[src/rtl/apb_regfile_slave_if.sv]
// APB4 bus bundle for apb_regfile_slave: requester drives the request
// signals through the master modport, the register file answers through
// the slave modport.
interface apb_regfile_slave_if #(
    parameter int ADDR_WIDTH = 16,
    parameter int DATA_WIDTH = 32
);
    localparam int PSTRB_WIDTH = DATA_WIDTH / 8;

    logic [ADDR_WIDTH-1:0]  PADDR;
    logic [2:0]             PPROT;
    logic                   PSELx;
    logic                   PENABLE;
    logic                   PWRITE;
    logic [DATA_WIDTH-1:0]  PWDATA;
    logic [PSTRB_WIDTH-1:0] PSTRB;
    logic [DATA_WIDTH-1:0]  PRDATA;
    logic                   PSLVERR;
    logic                   PREADY;

    modport master (
        output PADDR, PPROT, PSELx, PENABLE, PWRITE, PWDATA, PSTRB,
        input  PRDATA, PSLVERR, PREADY
    );

    modport slave (
        input  PADDR, PPROT, PSELx, PENABLE, PWRITE, PWDATA, PSTRB,
        output PRDATA, PSLVERR, PREADY
    );
endinterface

[src/rtl/apb_regfile_slave.sv]
// APB4 completer in front of NUM_REGS memory-mapped registers.
// Supports programmable wait states, byte-strobe writes, read-only status
// words taken from hw_status, privileged-only access and error responses.
// Optional protocol checker: define APB_REGFILE_PROTCHK_EN to build the
// sticky prot_err flag; otherwise prot_err is tied low.
//
// Response registers (PREADY/PRDATA/PSLVERR) are loaded on the edge that
// enters the completing ACCESS cycle, so a zero-wait transfer completes in
// the first ACCESS cycle while the outputs still come straight from flops.
// The FSM state names the phase the bus was last seen in.
module apb_regfile_slave #(
    parameter int                   ADDR_WIDTH  = 16,
    parameter int                   DATA_WIDTH  = 32,
    parameter int                   NUM_REGS    = 16,
    parameter int                   WAIT_STATES = 0,
    parameter logic [NUM_REGS-1:0]  RO_MASK     = '0,
    parameter bit                   PRIV_ONLY   = 1'b0,
    parameter logic [DATA_WIDTH-1:0] RESET_VAL  = '0
) (
    input  logic                           clk,
    input  logic                           PRESETn,
    apb_regfile_slave_if.slave             bus,
    output logic [NUM_REGS*DATA_WIDTH-1:0] reg_q,
    input  logic [NUM_REGS*DATA_WIDTH-1:0] hw_status,
    output logic                           prot_err
);
    localparam int         PSTRB_WIDTH = DATA_WIDTH / 8;
    localparam int         IDX_LSB     = $clog2(PSTRB_WIDTH);
    localparam logic [3:0] WAIT_LAST   = 4'(WAIT_STATES);

    typedef enum logic [1:0] {IDLE, SETUP, ACCESS} state_t;

    state_t                state;
    logic [3:0]            wait_cnt;
    logic                  ready_q;
    logic                  slverr_q;
    logic [DATA_WIDTH-1:0] rdata_q;
    logic [DATA_WIDTH-1:0] regs [NUM_REGS];

    logic [ADDR_WIDTH-1:0] word_addr;
    logic                  misaligned;
    logic                  out_of_range;
    logic                  priv_fail;
    logic                  ro_hit;
    logic                  access_err;
    logic [DATA_WIDTH-1:0] rd_value;
    logic                  load_resp;
    logic                  commit;
    logic                  unused_prot;

    // Only PPROT[0] (privileged) matters to this block.
    assign unused_prot = ^bus.PPROT[2:1];

    assign bus.PREADY  = ready_q;
    assign bus.PSLVERR = slverr_q;
    assign bus.PRDATA  = rdata_q;

    // Decode the live address: word index, error conditions and read value
    always_comb begin
        word_addr    = bus.PADDR >> IDX_LSB;
        misaligned   = (bus.PADDR & ADDR_WIDTH'(PSTRB_WIDTH - 1)) != '0;
        out_of_range = word_addr >= ADDR_WIDTH'(NUM_REGS);
        priv_fail    = PRIV_ONLY && !bus.PPROT[0];
        ro_hit       = 1'b0;
        rd_value     = '0;
        for (int i = 0; i < NUM_REGS; i++) begin
            if (word_addr == ADDR_WIDTH'(i)) begin
                ro_hit   = RO_MASK[i];
                rd_value = RO_MASK[i] ? hw_status[i*DATA_WIDTH +: DATA_WIDTH] : regs[i];
            end
        end
        access_err = misaligned || out_of_range || priv_fail || (bus.PWRITE && ro_hit);
    end

    // Decide whether the next cycle is the completing ACCESS cycle
    always_comb begin
        load_resp = 1'b0;
        if (bus.PSELx && !bus.PENABLE) begin
            load_resp = (WAIT_LAST == 4'd0);
        end else if (bus.PSELx && bus.PENABLE && state != IDLE && !ready_q) begin
            load_resp = (wait_cnt + 4'd1 == WAIT_LAST);
        end
    end

    // A write lands on the edge that ends its completing cycle, error-free only
    assign commit = ready_q && bus.PSELx && bus.PENABLE && bus.PWRITE &&
                    !access_err && (state != IDLE);

    // Transfer FSM with wait counter and registered response
    always_ff @(posedge clk or negedge PRESETn) begin
        if (!PRESETn) begin
            state    <= IDLE;
            wait_cnt <= '0;
            ready_q  <= 1'b0;
            slverr_q <= 1'b0;
            rdata_q  <= '0;
        end else begin
            ready_q  <= load_resp;
            slverr_q <= load_resp && access_err;
            rdata_q  <= (load_resp && !bus.PWRITE && !access_err) ? rd_value : '0;
            case (state)
                IDLE: begin
                    if (bus.PSELx && !bus.PENABLE) begin
                        state    <= SETUP;
                        wait_cnt <= '0;
                    end
                end
                SETUP, ACCESS: begin
                    if (!bus.PSELx) begin
                        state    <= IDLE;
                        wait_cnt <= '0;
                    end else if (!bus.PENABLE) begin
                        state    <= SETUP;
                        wait_cnt <= '0;
                    end else if (ready_q) begin
                        state    <= IDLE;
                        wait_cnt <= '0;
                    end else begin
                        state    <= ACCESS;
                        wait_cnt <= wait_cnt + 4'd1;
                    end
                end
                default: begin
                    state    <= IDLE;
                    wait_cnt <= '0;
                end
            endcase
        end
    end

    // Register bank: byte-lane writes on completion, reset to RESET_VAL
    always_ff @(posedge clk or negedge PRESETn) begin
        if (!PRESETn) begin
            for (int i = 0; i < NUM_REGS; i++) begin
                regs[i] <= RESET_VAL;
            end
        end else if (commit) begin
            for (int i = 0; i < NUM_REGS; i++) begin
                if (word_addr == ADDR_WIDTH'(i)) begin
                    for (int k = 0; k < PSTRB_WIDTH; k++) begin
                        if (bus.PSTRB[k]) begin
                            regs[i][k*8 +: 8] <= bus.PWDATA[k*8 +: 8];
                        end
                    end
                end
            end
        end
    end

    genvar g;
    generate
        for (g = 0; g < NUM_REGS; g++) begin : g_export
            assign reg_q[g*DATA_WIDTH +: DATA_WIDTH] = regs[g];
        end
    endgenerate

`ifdef APB_REGFILE_PROTCHK_EN
    logic [ADDR_WIDTH-1:0] addr_q;
    logic                  write_q;
    logic [DATA_WIDTH-1:0] wdata_q;
    logic                  prot_err_q;

    // Capture setup-phase attributes and flag protocol violations (sticky)
    always_ff @(posedge clk or negedge PRESETn) begin
        if (!PRESETn) begin
            addr_q     <= '0;
            write_q    <= 1'b0;
            wdata_q    <= '0;
            prot_err_q <= 1'b0;
        end else begin
            if (bus.PSELx && !bus.PENABLE) begin
                addr_q  <= bus.PADDR;
                write_q <= bus.PWRITE;
                wdata_q <= bus.PWDATA;
            end
            if ((state == IDLE && bus.PENABLE) ||
                (state != IDLE && bus.PSELx && bus.PENABLE &&
                 (bus.PADDR != addr_q || bus.PWRITE != write_q || bus.PWDATA != wdata_q)) ||
                (state == ACCESS && !bus.PSELx && !ready_q)) begin
                prot_err_q <= 1'b1;
            end
        end
    end

    assign prot_err = prot_err_q;
`else
    assign prot_err = 1'b0;
`endif

endmodule

[src/flat_wrapper.sv]
// flat-port wrapper written by rule: the top's interface ports become plain ports
module apb_regfile_slave_flat 
#(
    parameter int                   ADDR_WIDTH  = 16,
    parameter int                   DATA_WIDTH  = 32,
    parameter int                   NUM_REGS    = 16,
    parameter int                   WAIT_STATES = 0,
    parameter logic [NUM_REGS-1:0]  RO_MASK     = '0,
    parameter bit                   PRIV_ONLY   = 1'b0,
    parameter logic [DATA_WIDTH-1:0] RESET_VAL  = '0
)
  (clk, PRESETn, reg_q, hw_status, prot_err, bus_PADDR, bus_PPROT, bus_PSELx, bus_PENABLE, bus_PWRITE, bus_PWDATA, bus_PSTRB, bus_PRDATA, bus_PSLVERR, bus_PREADY);
  apb_regfile_slave_if #(.ADDR_WIDTH(ADDR_WIDTH), .DATA_WIDTH(DATA_WIDTH)) bus_i ();
  input  logic clk;
  input  logic PRESETn;
  output logic [NUM_REGS*DATA_WIDTH-1:0] reg_q;
  input  logic [NUM_REGS*DATA_WIDTH-1:0] hw_status;
  output logic prot_err;
  input wire logic [$bits(bus_i.PADDR)-1:0] bus_PADDR;
  input wire logic [$bits(bus_i.PPROT)-1:0] bus_PPROT;
  input wire logic [$bits(bus_i.PSELx)-1:0] bus_PSELx;
  input wire logic [$bits(bus_i.PENABLE)-1:0] bus_PENABLE;
  input wire logic [$bits(bus_i.PWRITE)-1:0] bus_PWRITE;
  input wire logic [$bits(bus_i.PWDATA)-1:0] bus_PWDATA;
  input wire logic [$bits(bus_i.PSTRB)-1:0] bus_PSTRB;
  output wire logic [$bits(bus_i.PRDATA)-1:0] bus_PRDATA;
  output wire logic [$bits(bus_i.PSLVERR)-1:0] bus_PSLVERR;
  output wire logic [$bits(bus_i.PREADY)-1:0] bus_PREADY;
  assign bus_i.PADDR = bus_PADDR;
  assign bus_i.PPROT = bus_PPROT;
  assign bus_i.PSELx = bus_PSELx;
  assign bus_i.PENABLE = bus_PENABLE;
  assign bus_i.PWRITE = bus_PWRITE;
  assign bus_i.PWDATA = bus_PWDATA;
  assign bus_i.PSTRB = bus_PSTRB;
  assign bus_PRDATA = bus_i.PRDATA;
  assign bus_PSLVERR = bus_i.PSLVERR;
  assign bus_PREADY = bus_i.PREADY;
  apb_regfile_slave #(.ADDR_WIDTH(ADDR_WIDTH), .DATA_WIDTH(DATA_WIDTH), .NUM_REGS(NUM_REGS), .WAIT_STATES(WAIT_STATES), .RO_MASK(RO_MASK), .PRIV_ONLY(PRIV_ONLY), .RESET_VAL(RESET_VAL)) u_core (.clk(clk), .PRESETn(PRESETn), .bus(bus_i), .reg_q(reg_q), .hw_status(hw_status), .prot_err(prot_err));
endmodule
[config.mk]
export PLATFORM = ihp-sg13g2
export DESIGN_NAME = apb_regfile_slave_flat
export DESIGN_NICKNAME = d
export VERILOG_FILES = /design/src/rtl/apb_regfile_slave_if.sv /design/src/rtl/apb_regfile_slave.sv /design/src/flat_wrapper.sv
export SDC_FILE = /design/constraint.sdc
export NUM_CORES = 1
export LEC_CHECK = 0
export BUFFER_PORTS_ARGS = -buffer_cell sg13g2_buf_2
export CORE_ASPECT_RATIO = 2
export CORE_UTILIZATION = 40
export CTS_BUF_LIST = sg13g2_buf_4 sg13g2_buf_8
export CTS_CLUSTER_SIZE = 4
export DETAILED_ROUTE_END_ITERATION = 8
export PLACE_DENSITY_LB_ADDON = 0.2
export SLEW_MARGIN = 40
export SYNTH_ARGS = -nofsm -noshare
export SYNTH_HDL_FRONTEND = slang
export SYNTH_SLANG_ARGS = --single-unit
[constraint.sdc]
create_clock -name clk -period 3.6 [get_ports clk]
set_input_delay 0.18 -clock clk [delete_from_list [all_inputs] [get_ports clk]]
set_output_delay 0.18 -clock clk [all_outputs]
set_load 0.05 [all_outputs]
# Yosys cells after proc, flatten, opt, wreduce, memory -nomap -nowiden
# Cells that the tools add are included.
# W data, S select, Z words.
# word_totals
regBits	552
latchBits	0
ram_bits	0
mem_bits_ro	0
inputBits	572
out_inout_bits	547
word_cells	205
memories	0
# classes
n_addsub	1
n_mul	0
n_div	0
order_cmp	1
n_eq_ne	18
shift	0
muxes	29
n_bitwise	0
reduce_logical	87
# op_table
op	n
$mux W32	17
$reduce_and A3 Y1	64
$eq A14 B4 Y1 const B	8
$eq A14 B3 Y1 const B	4
$eq A14 B2 Y1 const B	2
$logic_not A16 Y1	1
$mux W4	4
$reduce_bool A16 Y1	1
$eq A14 B1 Y1 const B	1
$ge A14 B5 Y1 const B	1
$logic_and A1 B1 Y1	12
$mux W2	4
$pmux W4 S2	1
$add A4 B1 Y4 const B	1
$logic_not A1 Y1	4
$logic_not A4 Y1	1
$pmux W2 S2	1
$eq A2 B1 Y1 const B	1
$eq A2 B2 Y1 const B	1
$logic_not A2 Y1	1
$mux W1	2
$ne A2 B1 Y1 const B	1
$reduce_bool A2 Y1	1
$reduce_or A2 Y1	1
$logic_or A1 B1 Y1	1

# Longest topological paths before layout
# Gate-level depths: netlist of the first run.
# logic_depth
depth_word	18
depth_mapped	11
depth_no_buf	6

# Worst setup path after synthesis of the first run
# Ideal clock, no wire load.
# synth_timing
kind	input-to-reg
start	in bus_PADDR[10]
end	reg u_core.regs (netlist bit u_core.reg_q[421])
setup_ns	0.124
arrival_ns	1.372
t_required_ns	3.476
slack_ns	2.104
cell_stages	11
n_path_buf	5
path_cell_list	nor4_2 -> buf_8 -> nand3_1 -> buf_4 -> nor4_2 -> buf_8 -> nand2_2 -> buf_8 -> nor2_2 -> buf_8 -> mux2_1
# synth_via
elab_chain_len	6
word_cells_on_any_way	7
classes_between	order compare: 1; eq/ne: 1; reduce/logical: 5
# synth_lines
element	line	rtl
from (decl)	flat_wrapper.sv:19	input wire logic [$bits(bus_i.PADDR)-1:0] bus_PADDR;
$ge A14 B5 Y1	apb_regfile_slave.sv:62	out_of_range = word_addr >= ADDR_WIDTH'(NUM_REGS);
$logic_or A1 B1 Y1	apb_regfile_slave.sv:72	access_err = misaligned || out_of_range || priv_fail || (bus.PWRITE && ro_hit);
$logic_not A1 Y1	apb_regfile_slave.sv:87	!access_err && (state != IDLE);
$logic_and A1 B1 Y1	apb_regfile_slave.sv:86	assign commit = ready_q && bus.PSELx && bus.PENABLE && bus.PWRITE &&
$logic_and A1 B1 Y1	apb_regfile_slave.sv:87	
$reduce_and A3 Y1 (no line) (*)	n/a	
to (signal, indexed assignment)	apb_regfile_slave.sv:142	regs[i][k*8 +: 8] <= bus.PWDATA[k*8 +: 8];
to (decl)	apb_regfile_slave.sv:38	logic [DATA_WIDTH-1:0] regs [NUM_REGS];
# Mark *: on every way between the ends. The rest lies on a longest branch, timed or not.
# A chain may end at the register's enable or synchronous reset.

# Worst setup path after layout of the first run
# layout_timing
start	in bus_PADDR[3]
end	reg u_core.regs (netlist bit u_core.reg_q[359])
# Same word-level chain as after synthesis.

==> out/metrics.yaml, run 1 <==
grt.overflow.total: 0
synth_commonest_cells: "559 x mux2_1, 552 x dfrbpq_1, 146 x a22oi_1"
core_area_um2: 119000
area_delta_synth_final_pct: 20.1
wl_per_cell_um: 60.9
powerDensity_nw_per_um2: 256
dpl_cell_area_um2: 52500
worst_path_largest_cell_delay_ps: 630
clock_sinks: 552
fin_tns_setup_ps: 0
reg2reg_depth: 9
path_buf_inv: 2
synth_top_cell_by_area: "dfrbpq_1"
synth-main-ff-cell: "dfrbpq_1"
final_hold_viol_count: 0
grt_use_total_pct: 15.9
crit_chain: "buf_2, buf_1, nand2_1, nor2_1, nand3_1, nor2_2, mux2_1"
cts_setup_buffers: 0
yosysMostFrequentCell: "mux2_1"
regArea_um2: 27000
grt_pass1_vias: 22800
final_util_pct: 48.4
violations: "max-fanout violations"
drt_wl_total_mm: 183
skew_ps: 17.9
ys_seq_elements: 552
start_util_pct: 40.3
cp.depth: 7
ios: 1119
slew_headroom_pct: 64.5
clkTransAtPathRegs_ps: 20
hp-class: "in -> reg"
via_per_inst: 7.34
die_area_um2: 147000
final_cell_area_um2: 57700
synth_cells: 2138
cts_root_buf: "buf_8"
first_iter_violations: 2055
startpoint_type: "input port"
grt_setup_unrepaired: "false"
cts_tree: "built"
worstReg2RegStart: "u_core.wait_cnt[0]"
antenna_cells: 0
cp-startpoint: "bus_PADDR[3]"
place.gp.congestion: 0.636
dr_wl_metal4_mm: 14.5
fill_cells: 6696
syn-num-nets: 2710
maxSlewViolCount: 0
die_y_um: 525
num_vias: 22100
die_width_um: 280
numCtsBuffers: 187
period_needed_ps: 2690
multi_input_area_um2: 17700
ant_nets: 0
leakagePower_nw: 4240
h-tree-depth: 5
antenna_found_initial: 0
wirelength_metal2_mm: 81.2
outcome: "finished with violations"
netlist_top_cells_area: "dfrbpq_1 56%, mux2_1 21%, a22oi_1 3.3%"
fin_crit_sh_pct: 74.7
power_w: 0.0148
maxCapViolCount: 0
drive_above_1_share_pct: 29.3
slowest_stage: "nand3_1"
setup_viol: 0
fmax_mhz: 372
whs_path_depth: 4
synth_top_area_share_pct: 56.3
wl_metal3_mm: 87.1
synth_cell_type_count: 33
layout.nets: 3571
yosys_warnings: 1
vdd_drop_max_mv: 4.57
ys_seq_area_share_pct: 56.3
drt-pass1-iter-count: 5
worst_pin_slew_ps: 890
cts.path.max_buffers: 4
synth_area_um2: 48000
grt_max_degree: 17
fanout_violations: 1
hpwl_mm: 145
n_tap_cell: 0
critPathKind: "in -> reg"
path_max_fanout: 8
syn_area_per_cell_um2: 22.5
cp.required_ps: 3910
grt_first_pass_wirelength_mm: 241
min_from: "bus_PADDR[1]"
drcViolationCount: 0
rows: 129
cp-end-kind: "register"
clk_latency_ps: 440
io_buffers: 602
critPathTopFamily: "simple AND/OR/NAND/NOR gates"
arrival_ps: 3000
## layout by cell type, fill, tap and decap left out
cell type      synthesis  routed
a21o_1                 6       6
a21oi_1               63      63
a221oi_1              24      24
a22oi_1              146     146
and2_1                37      37
and3_1                 9       9
and4_1                10      10
buf_1                115     291
buf_2                 54     610
buf_8                 53     197
dfrbpq_1             552     552
dlygate4sd3_1          0      32
inv_1                 17      17
mux2_1               559     559
mux4_1                 8       8
nand2_1               42      42
nand2_2               27      27
nand2b_1              13      13
nand3_1               63      63
nand3b_1              10      10
nand4_1               18      18
nor2_1                93      93
nor2_2                44      44
nor2b_1               13      13
nor3_1                34      34
nor4_1                26      26
nor4_2                 3       3
o21ai_1               45      45
or2_1                  8       8
or3_1                  1       1
or4_1                  3       3
tielo                  1       1
xnor2_1                2       2
## per-stage QoR
| stage | cells | setup WS (ps) | hold WS [ps] |
|---|---|---|---|
| 2_1_floorplan | 2138 | 2100 | 277 |
| 3_3_place_gp | 2778 | 543 | 298 |
| 3_5_place_dp | 2778 | 559 | 309 |
| 4_1_cts | 3007 | 1060 | 34.1 |
| 5_1_grt | 3007 | 896 | 27.0 |
| 6_report | 3007 | 911 | 76.9 |
## worst register-to-register path, stage delays in order, from the launching register on
cell and delay (ps):
dfrbpq_1 230, nand3_1 170, nor4_1 190, o21ai_1 110, dlygate4sd3_1 400, inv_1 50, nand3b_1 690, buf_2 330
buf_1 170, a21oi_1 120
## logic make-up (layout without fill, tap and decap cells)
| family | Yosys count | in the layout | synth area share [%] |
|---|---|---|---|
| muxes | 567 | 567 | 21.8 |
| DFF | 552 | 552 | 56.3 |
| and+or+nand+nor | 454 | 454 | 8.88 |
| AOI/OAI and AO/OA | 284 | 284 | 6.22 |
| buffers and inverters | 278 | 1147 | 6.73 |
| xor gates and xnor gates | 2 | 2 | 0.0605 |
| other | 1 | 1 | 0.0151 |
## routing by layer
layer | track usage, % | vias up | share of wire [%]
Metal4 | 2.83 | 58 | 7.9
Metal3 | 27.1 | 1127 | 48
Metal5 | 0 | - | 0.22
Metal1 | - | 9848 | -
Metal2 | 34.4 | 11100 | 44
## registers in the layout, indices dropped and copies added (netlist names)
register,count
u_core.state,2
u_core.reg_q,512
u_core.wait_cnt,4
u_core.bus.PREADY,1
u_core.bus.PRDATA,32
u_core.bus.PSLVERR,1
## layout make-up
class | count | area share, %
clock buffers | 197 | 8.05
inverters | 17 | 0.160
multi-input cells | 1307 | 30.7
flip-flops and latches | 552 | 46.9
tie cells | 1 | 0.0126
repair buffers | 933 | 14.2
## report_power, final
group / internal (W) / switching, W
Clock: 0.00400 / 0.00209
Combinational: 0.0000977 / 0.000287
Sequential: 0.00831 / 0.00000184
## path summary, 6_finish.rpt
kind / slack, ps / to
max: 910 / u_core.reg_q[359]
min: 80 / u_core.bus.PSLVERR
max reg2reg: 1010 / u_core.bus.PRDATA[4]
min reg2reg: 320 / u_core.wait_cnt[1]
max in group asynchronous: 2020 / u_core.reg_q[330]
min in group asynchronous: 340 / u_core.reg_q[256]
## what timing repair did
action                                 in CTS  in global routing
endpoints found under the hold margin      78                  0
hold buffers                               32                  0
gates resized for setup                     0                  0
No activity file was read; power rests on OpenSTA's default activity.
==> run 2, diff against run 1 <==
==> constraint.sdc (replaced) <==
create_clock -name clk -period 2.8 [get_ports clk]
set_input_delay 0.14 -clock clk [delete_from_list [all_inputs] [get_ports clk]]
set_output_delay 0.14 -clock clk [all_outputs]
set_load 0.05 [all_outputs]
==> out/metrics.yaml, run 2 (same netlist as run 1, synthesis figures left out) <==
ant_nets: 0  # unchanged
grt_use_total_pct: 15.8  # was 15.9%
p_int_w: 0.0160  # was 0.0124 W
fin_hold_ws_ps: 50.5  # was 76.9 ps
worst_pin_slew_ps: 801  # was 890 ps
reg2reg_depth: 8  # was 9
p_seq_share_pct: 56.1  # was 56.2%
hpwl_mm: 145  # about the same
clkTransAtPathRegs_ps: 20  # about the same
min_from: "bus_PADDR[1]"  # unchanged
critPathTopFamily: "simple AND/OR/NAND/NOR gates"  # unchanged
grt_pass1_vias: 22900  # was 22800
setup_viol: 0  # unchanged
violations: "max-fanout violations"  # unchanged
drcViolationCount: 0  # unchanged
critPathKind: "in -> reg"  # unchanged
r2r_end: "u_core.bus.PRDATA[29]"  # was u_core.bus.PRDATA[4]
antenna_found_initial: 1  # was 0
grt_setup_unrepaired: "false"  # unchanged
grt.overflow.total: 0  # unchanged
skew_ps: 21.0  # was 17.9 ps
fanout_violations: 1  # unchanged
powerDensity_nw_per_um2: 327  # was 256 nW/um^2
slew_headroom_pct: 68.0  # was 64.5%
place.gp.congestion: 0.628  # was 0.636
final_common_cell: "buf_2"  # unchanged
cts.repair.resized: 0  # unchanged
die_width_um: 280  # unchanged
numCtsBuffers: 187  # unchanged
die_y_um: 525  # unchanged
wl_per_cell_um: 59.8  # was 60.9 um
maxSlewViolCount: 0  # unchanged
final_cell_mix: "629 x buf_2, 559 x mux2_1, 552 x dfrbpq_1"  # was 610 x buf_2, 559 x mux2_1, 552 x dfrbpq_1
final_hold_viol_count: 0  # unchanged
maxCapViolCount: 0  # unchanged
cp-end-kind: "register"  # unchanged
fin_crit_sh_pct: 85.5
drt_wl_total_mm: 183  # about the same
min_to: "u_core.bus.PSLVERR"  # unchanged
rows: 129  # unchanged
cts_root_buf: "buf_8"  # unchanged
drt-pass1-iter-count: 5  # unchanged
outcome: "finished with violations"  # unchanged
first_iter_violations: 2071  # was 2055
cts_setup_buffers: 0  # unchanged
num_vias: 22400  # was 22100
clock_sinks: 552  # unchanged
p_clk_share_pct: 41.2  # about the same
cts.path.max_buffers: 4  # unchanged
leakagePower_nw: 4210  # was 4240 nW
fmax_mhz: 418
grt_first_pass_wirelength_mm: 240  # was 241 mm
combPwrFrac_pct: 2.6  # about the same
area_delta_synth_final_pct: 21.1  # was 20.1%
vdd_drop_max_mv: 5.85  # was 4.57 mV
path_max_fanout: 8  # unchanged
ios: 1119  # unchanged
switching_share_pct: 16.1  # about the same
hp-class: "in -> reg"  # unchanged
whs_path_depth: 4  # unchanged
cts_tree: "built"  # unchanged
worst_path_largest_cell_delay_ps: 730  # was 630 ps
layout.nets: 3618  # was 3571
n_tap_cell: 0  # unchanged
r2r_slack_ps: 650  # was 1010 ps
slowest_stage: "nor3_1"  # was nand3_1
die_area_um2: 147000  # unchanged
clk_latency_ps: 440  # about the same
via_per_inst: 7.34  # about the same
period_needed_ps: 2390
h-tree-depth: 5  # unchanged
fin_tns_setup_ps: 0  # unchanged
crit_chain: "buf_2, buf_1, nand2b_1, nor3_1, nand2_2, nor2_2, mux2_1"  # was buf_2, buf_1, nand2_1, nor2_1, nand3_1, nor2_2, mux2_1
arrival_ps: 2700  # was 3000 ps
startpoint_type: "input port"  # unchanged
drive_above_1_share_pct: 29.7  # was 29.3%
path_buf_inv: 2  # unchanged
io_buffers: 602  # unchanged
ctsHoldBuffers: 34  # was 32
grt_max_degree: 17  # unchanged
power.switching_w: 0.00307  # was 0.00238 W
final_util_pct: 48.8  # was 48.4%
worstReg2RegStart: "u_core.wait_cnt[0]"  # unchanged
largest_register_ffs: 512  # unchanged
start_util_pct: 40.3  # unchanged
antenna_cells: 0  # unchanged
core_area_um2: 119000  # unchanged
cp.required_ps: 3100  # was 3910 ps
[run 2: cell types whose count changed in the layout (fill, tap and decap cells not counted)]
cell           before  now
dlygate4sd3_1      32   34
buf_2             610  629
buf_4               0    6
buf_8             197  198
buf_1             291  310
[run 2: worst reg2reg max path, stage by stage (launching register included)]
cell           delay (ps)
dfrbpq_1              220
nand3_1               160
nor4_1                170
o21ai_1                80
dlygate4sd3_1         400
inv_1                  50
nand3b_1              400
buf_1                 310
a21oi_1               210
[run 2: through the flow]
step	worst slack [ps]	instance area, um^2	instances	total power [W]
2_1_floorplan	1340	48000	2138	0.0109
3_3_place_gp	95.5	52900	2823	0.0112
3_5_place_dp	107	52900	2823	0.0112
4_1_cts	579	58100	3054	0.0190
5_1_grt	460	58100	3054	0.0194
6_report	407	58100	3054	0.0190
[run 2: worst max path at each step]
stage,startpoint,endpoint,depth (start not counted)
final,bus_PADDR[4],u_core.reg_q[232],7
after global routing,bus_PADDR[4],u_core.reg_q[233],7
after CTS,bus_PADDR[4],u_core.reg_q[233],7
after floorplan,bus_PADDR[10],u_core.reg_q[421],11
after detailed placement,bus_PADDR[4],u_core.reg_q[238],7
after global placement,bus_PADDR[4],u_core.reg_q[232],7
[run 2: final cells by class]
class	count	area, um^2
Clock buffer	197	4650
Fill cell	6698	61000
Inverter	17	92.5
Multi-Input combinational cell	1307	17700
Sequential cell	552	27000
Tie cell	1	7.26
Timing Repair Buffer	980	8620
[run 2: power by group through the flow]
| stage | Combinational (W) | Sequential (W) | Clock (W) |
|---|---|---|---|
| 5_1_grt | 0.000530 | 0.0107 | 0.00815 |
| 4_1_cts | 0.000490 | 0.0107 | 0.00778 |
| 3_3_place_gp | 0.000451 | 0.0108 | 0 |
| 3_5_place_dp | 0.000460 | 0.0108 | 0 |
| 2_1_floorplan | 0.000171 | 0.0108 | 0 |
| 6_report | 0.000502 | 0.0107 | 0.00785 |
[run 2: routing by layer]
metal	wire, um	track usage (%)	up-vias
Metal4	15400	2.90	38
Metal1	-	-	9938
Metal2	80500	34.5	11200
Metal5	268	0	-
Metal3	86600	26.7	1202
==> run 3, diff against run 2 <==
--- a/config.mk
+++ b/config.mk
@@ -11,6 +11,7 @@
 export CTS_BUF_LIST = sg13g2_buf_4 sg13g2_buf_8
 export CTS_CLUSTER_SIZE = 4
 export DETAILED_ROUTE_END_ITERATION = 8
+export GPL_TIMING_DRIVEN = 0
 export PLACE_DENSITY_LB_ADDON = 0.2
 export SLEW_MARGIN = 40
 export SYNTH_ARGS = -nofsm -noshare
==> constraint.sdc (replaced) <==
create_clock -name clk -period 2.8 [get_ports clk]
set_input_delay 0.56 -clock clk [delete_from_list [all_inputs] [get_ports clk]]
set_output_delay 0.56 -clock clk [all_outputs]
set_load 0.05 [all_outputs]
==> out/metrics.yaml, run 3 (same netlist as run 1, synthesis figures left out) <==
fill_cells: 6633  # was 6698
io_buffers: 564  # was 602
grt_max_degree: 17  # unchanged
cts.path.max_buffers: 4  # unchanged
grt_pass1_vias: 23500  # was 22900
dpl_cell_area_um2: 54700  # was 52900 um^2
h-tree-depth: 5  # unchanged
path_buf_inv: 7  # was 2
grt.overflow.total: 0  # unchanged
fin_ws_ps: -63.2  # was 407 ps
cts_root_buf: "buf_8"  # unchanged
place.gp.congestion: 0.629  # was 0.628
drcViolationCount: 0  # unchanged
hpwl_mm: 168  # was 145 mm
skew_ps: 29.0  # was 21.0 ps
drive_above_1_share_pct: 31.8  # was 29.7%
crit_top_cell: "buf_1"
final_cell_mix: "622 x buf_2, 559 x mux2_1, 552 x dfrbpq_1"  # was 629 x buf_2, 559 x mux2_1, 552 x dfrbpq_1
regArea_um2: 27000  # unchanged
n_tap_cell: 0  # unchanged
antenna_found_initial: 1  # unchanged
layout.nets: 3680  # was 3618
num_vias: 23600  # was 22400
wl_per_cell_um: 67.7  # was 59.8 um
ios: 1119  # unchanged
start_util_pct: 40.3  # unchanged
crit_chain: "buf_4, buf_8, buf_1, nor4_1, buf_4, buf_1, buf_1, buf_1, nand4_1, and4_1, a21oi_1"  # was buf_2, buf_1, nand2b_1, nor3_1, nand2_2, nor2_2, mux2_1
die_area_um2: 147000  # unchanged
slowest_stage: "buf_1"  # was nor3_1
power_w: 0.0192  # was 0.0190 W
cp.required_ps: 3070  # was 3100 ps
numCtsBuffers: 187  # unchanged
critPathTopFamily: "buffers and inverters"  # was simple AND/OR/NAND/NOR gates
fmax_mhz: 349  # was 418 MHz
final_common_cell: "buf_2"  # unchanged
cp-end-kind: "register"  # unchanged
path_max_fanout: 8  # unchanged
worst_pin_slew_ps: 977  # was 801 ps
critPathKind: "in -> reg"  # unchanged
clock_sinks: 552  # unchanged
setup_viol: 7  # was 0
vdd_drop_max_mv: 5.16  # was 5.85 mV
die_y_um: 525  # unchanged
area_delta_synth_final_pct: 23.7  # was 21.1%
grt_first_pass_wirelength_mm: 270  # was 240 mm
final_hold_viol_count: 0  # unchanged
clkTransAtPathRegs_ps: 20  # about the same
clk_latency_ps: 450  # was 440 ps
slew_headroom_pct: 61.0  # was 68.0%
startpoint_type: "input port"  # unchanged
violations: "max-fanout violations, negative setup slack"  # was max-fanout violations
core_area_um2: 119000  # unchanged
grt_setup_unrepaired: "false"  # unchanged
hp-class: "reg -> reg"  # was in -> reg
final_cell_area_um2: 59400  # was 58100 um^2
ant_nets: 0  # unchanged
outcome: "finished with violations"  # unchanged
drt-pass1-iter-count: 5  # unchanged
multi_input_area_um2: 17700  # about the same
ctsHoldBuffers: 0  # was 34
grt_use_total_pct: 18.3  # was 15.8%
maxCapViolCount: 0  # unchanged
arrival_ps: 3130  # was 2700 ps
first_iter_violations: 2397  # was 2071
via_per_inst: 7.58  # was 7.34
period_needed_ps: 2860  # was 2390 ps
rows: 129  # unchanged
worst_path_largest_cell_delay_ps: 410  # was 730 ps
maxSlewViolCount: 0  # unchanged
fin_crit_sh_pct: 102  # was 85.5%
antenna_cells: 0  # unchanged
die_width_um: 280  # unchanged
cts_tree: "built"  # unchanged
final_util_pct: 49.9  # was 48.8%
fin_tns_setup_ps: -207  # was 0 ps
leakagePower_nw: 4160  # was 4210 nW
largest_register_ffs: 512  # unchanged
drt_wl_total_mm: 211  # was 183 mm
powerDensity_nw_per_um2: 323  # was 327 nW/um^2
fanout_violations: 1  # unchanged
## run 3: cell count changes in the layout (fill, tap and decap cells not counted)
cell	previous run	this run
buf_8	198	251
buf_4	6	41
dlygate4sd3_1	34	0
buf_1	310	325
buf_2	629	622
nand2_1	42	40
nand2_2	27	29
## run 3: metrics by stage
step / hold slack (ps) / cells / setup slack (ps)
floorplan: 283 / 2138 / 924
global placement: 297 / 2702 / -4760
detailed placement: 304 / 2914 / -916
CTS: 285 / 3114 / 49.6
global route: 266 / 3116 / 4.07
finish: 315 / 3116 / -63.2
## run 3: final cells by class
cell class,count,area share [%]
flip-flops and latches,552,45.5
inverters,17,0.156
multi-input cells,1307,29.9
repair buffers,781,11.3
clock buffers,197,7.82
tie cells,1,0.0122
plain buffers,261,5.29
## run 3: routing by layer
metal   GRT usage [%]  vias to the layer above  wire length, um
Metal4           5.61                       89            24900
Metal5         0.0995                        -              825
Metal3           30.3                     1560            97900
Metal1              -                    10100                -
Metal2           38.3                    11900            87400
## run 3: final timing paths
| kind | slack [ps] | endpoint | cells past startpoint | from |
|---|---|---|---|---|
| setup / recovery | -60 | u_core.bus.PRDATA[29] | 11 | bus_PADDR[5] |
| min in group asynchronous | 820 | u_core.reg_q[332] | 3 | PRESETn |
| hold reg to reg | 310 | u_core.wait_cnt[1] | 1 | u_core.wait_cnt[1] |
| setup reg to reg | 500 | u_core.bus.PRDATA[13] | 10 | u_core.wait_cnt[0] |
| max in group asynchronous | 810 | u_core.reg_q[125] | 7 | PRESETn |
| hold / removal | 310 | u_core.wait_cnt[1] | 1 | u_core.wait_cnt[1] |
## run 3: where the power goes
| group | internal (W) | switching, W |
|---|---|---|
| Clock | 0.00515 | 0.00276 |
| Combinational | 0.000120 | 0.000463 |
| Sequential | 0.0107 | 0.00000143 |
| Total | 0.0160 | 0.00322 |
## run 3: repair_timing
item	in CTS	in global routing
setup buffers	3	2
pin swaps	1	1
endpoints found under the setup margin	12	28
gates resized for setup	4	1
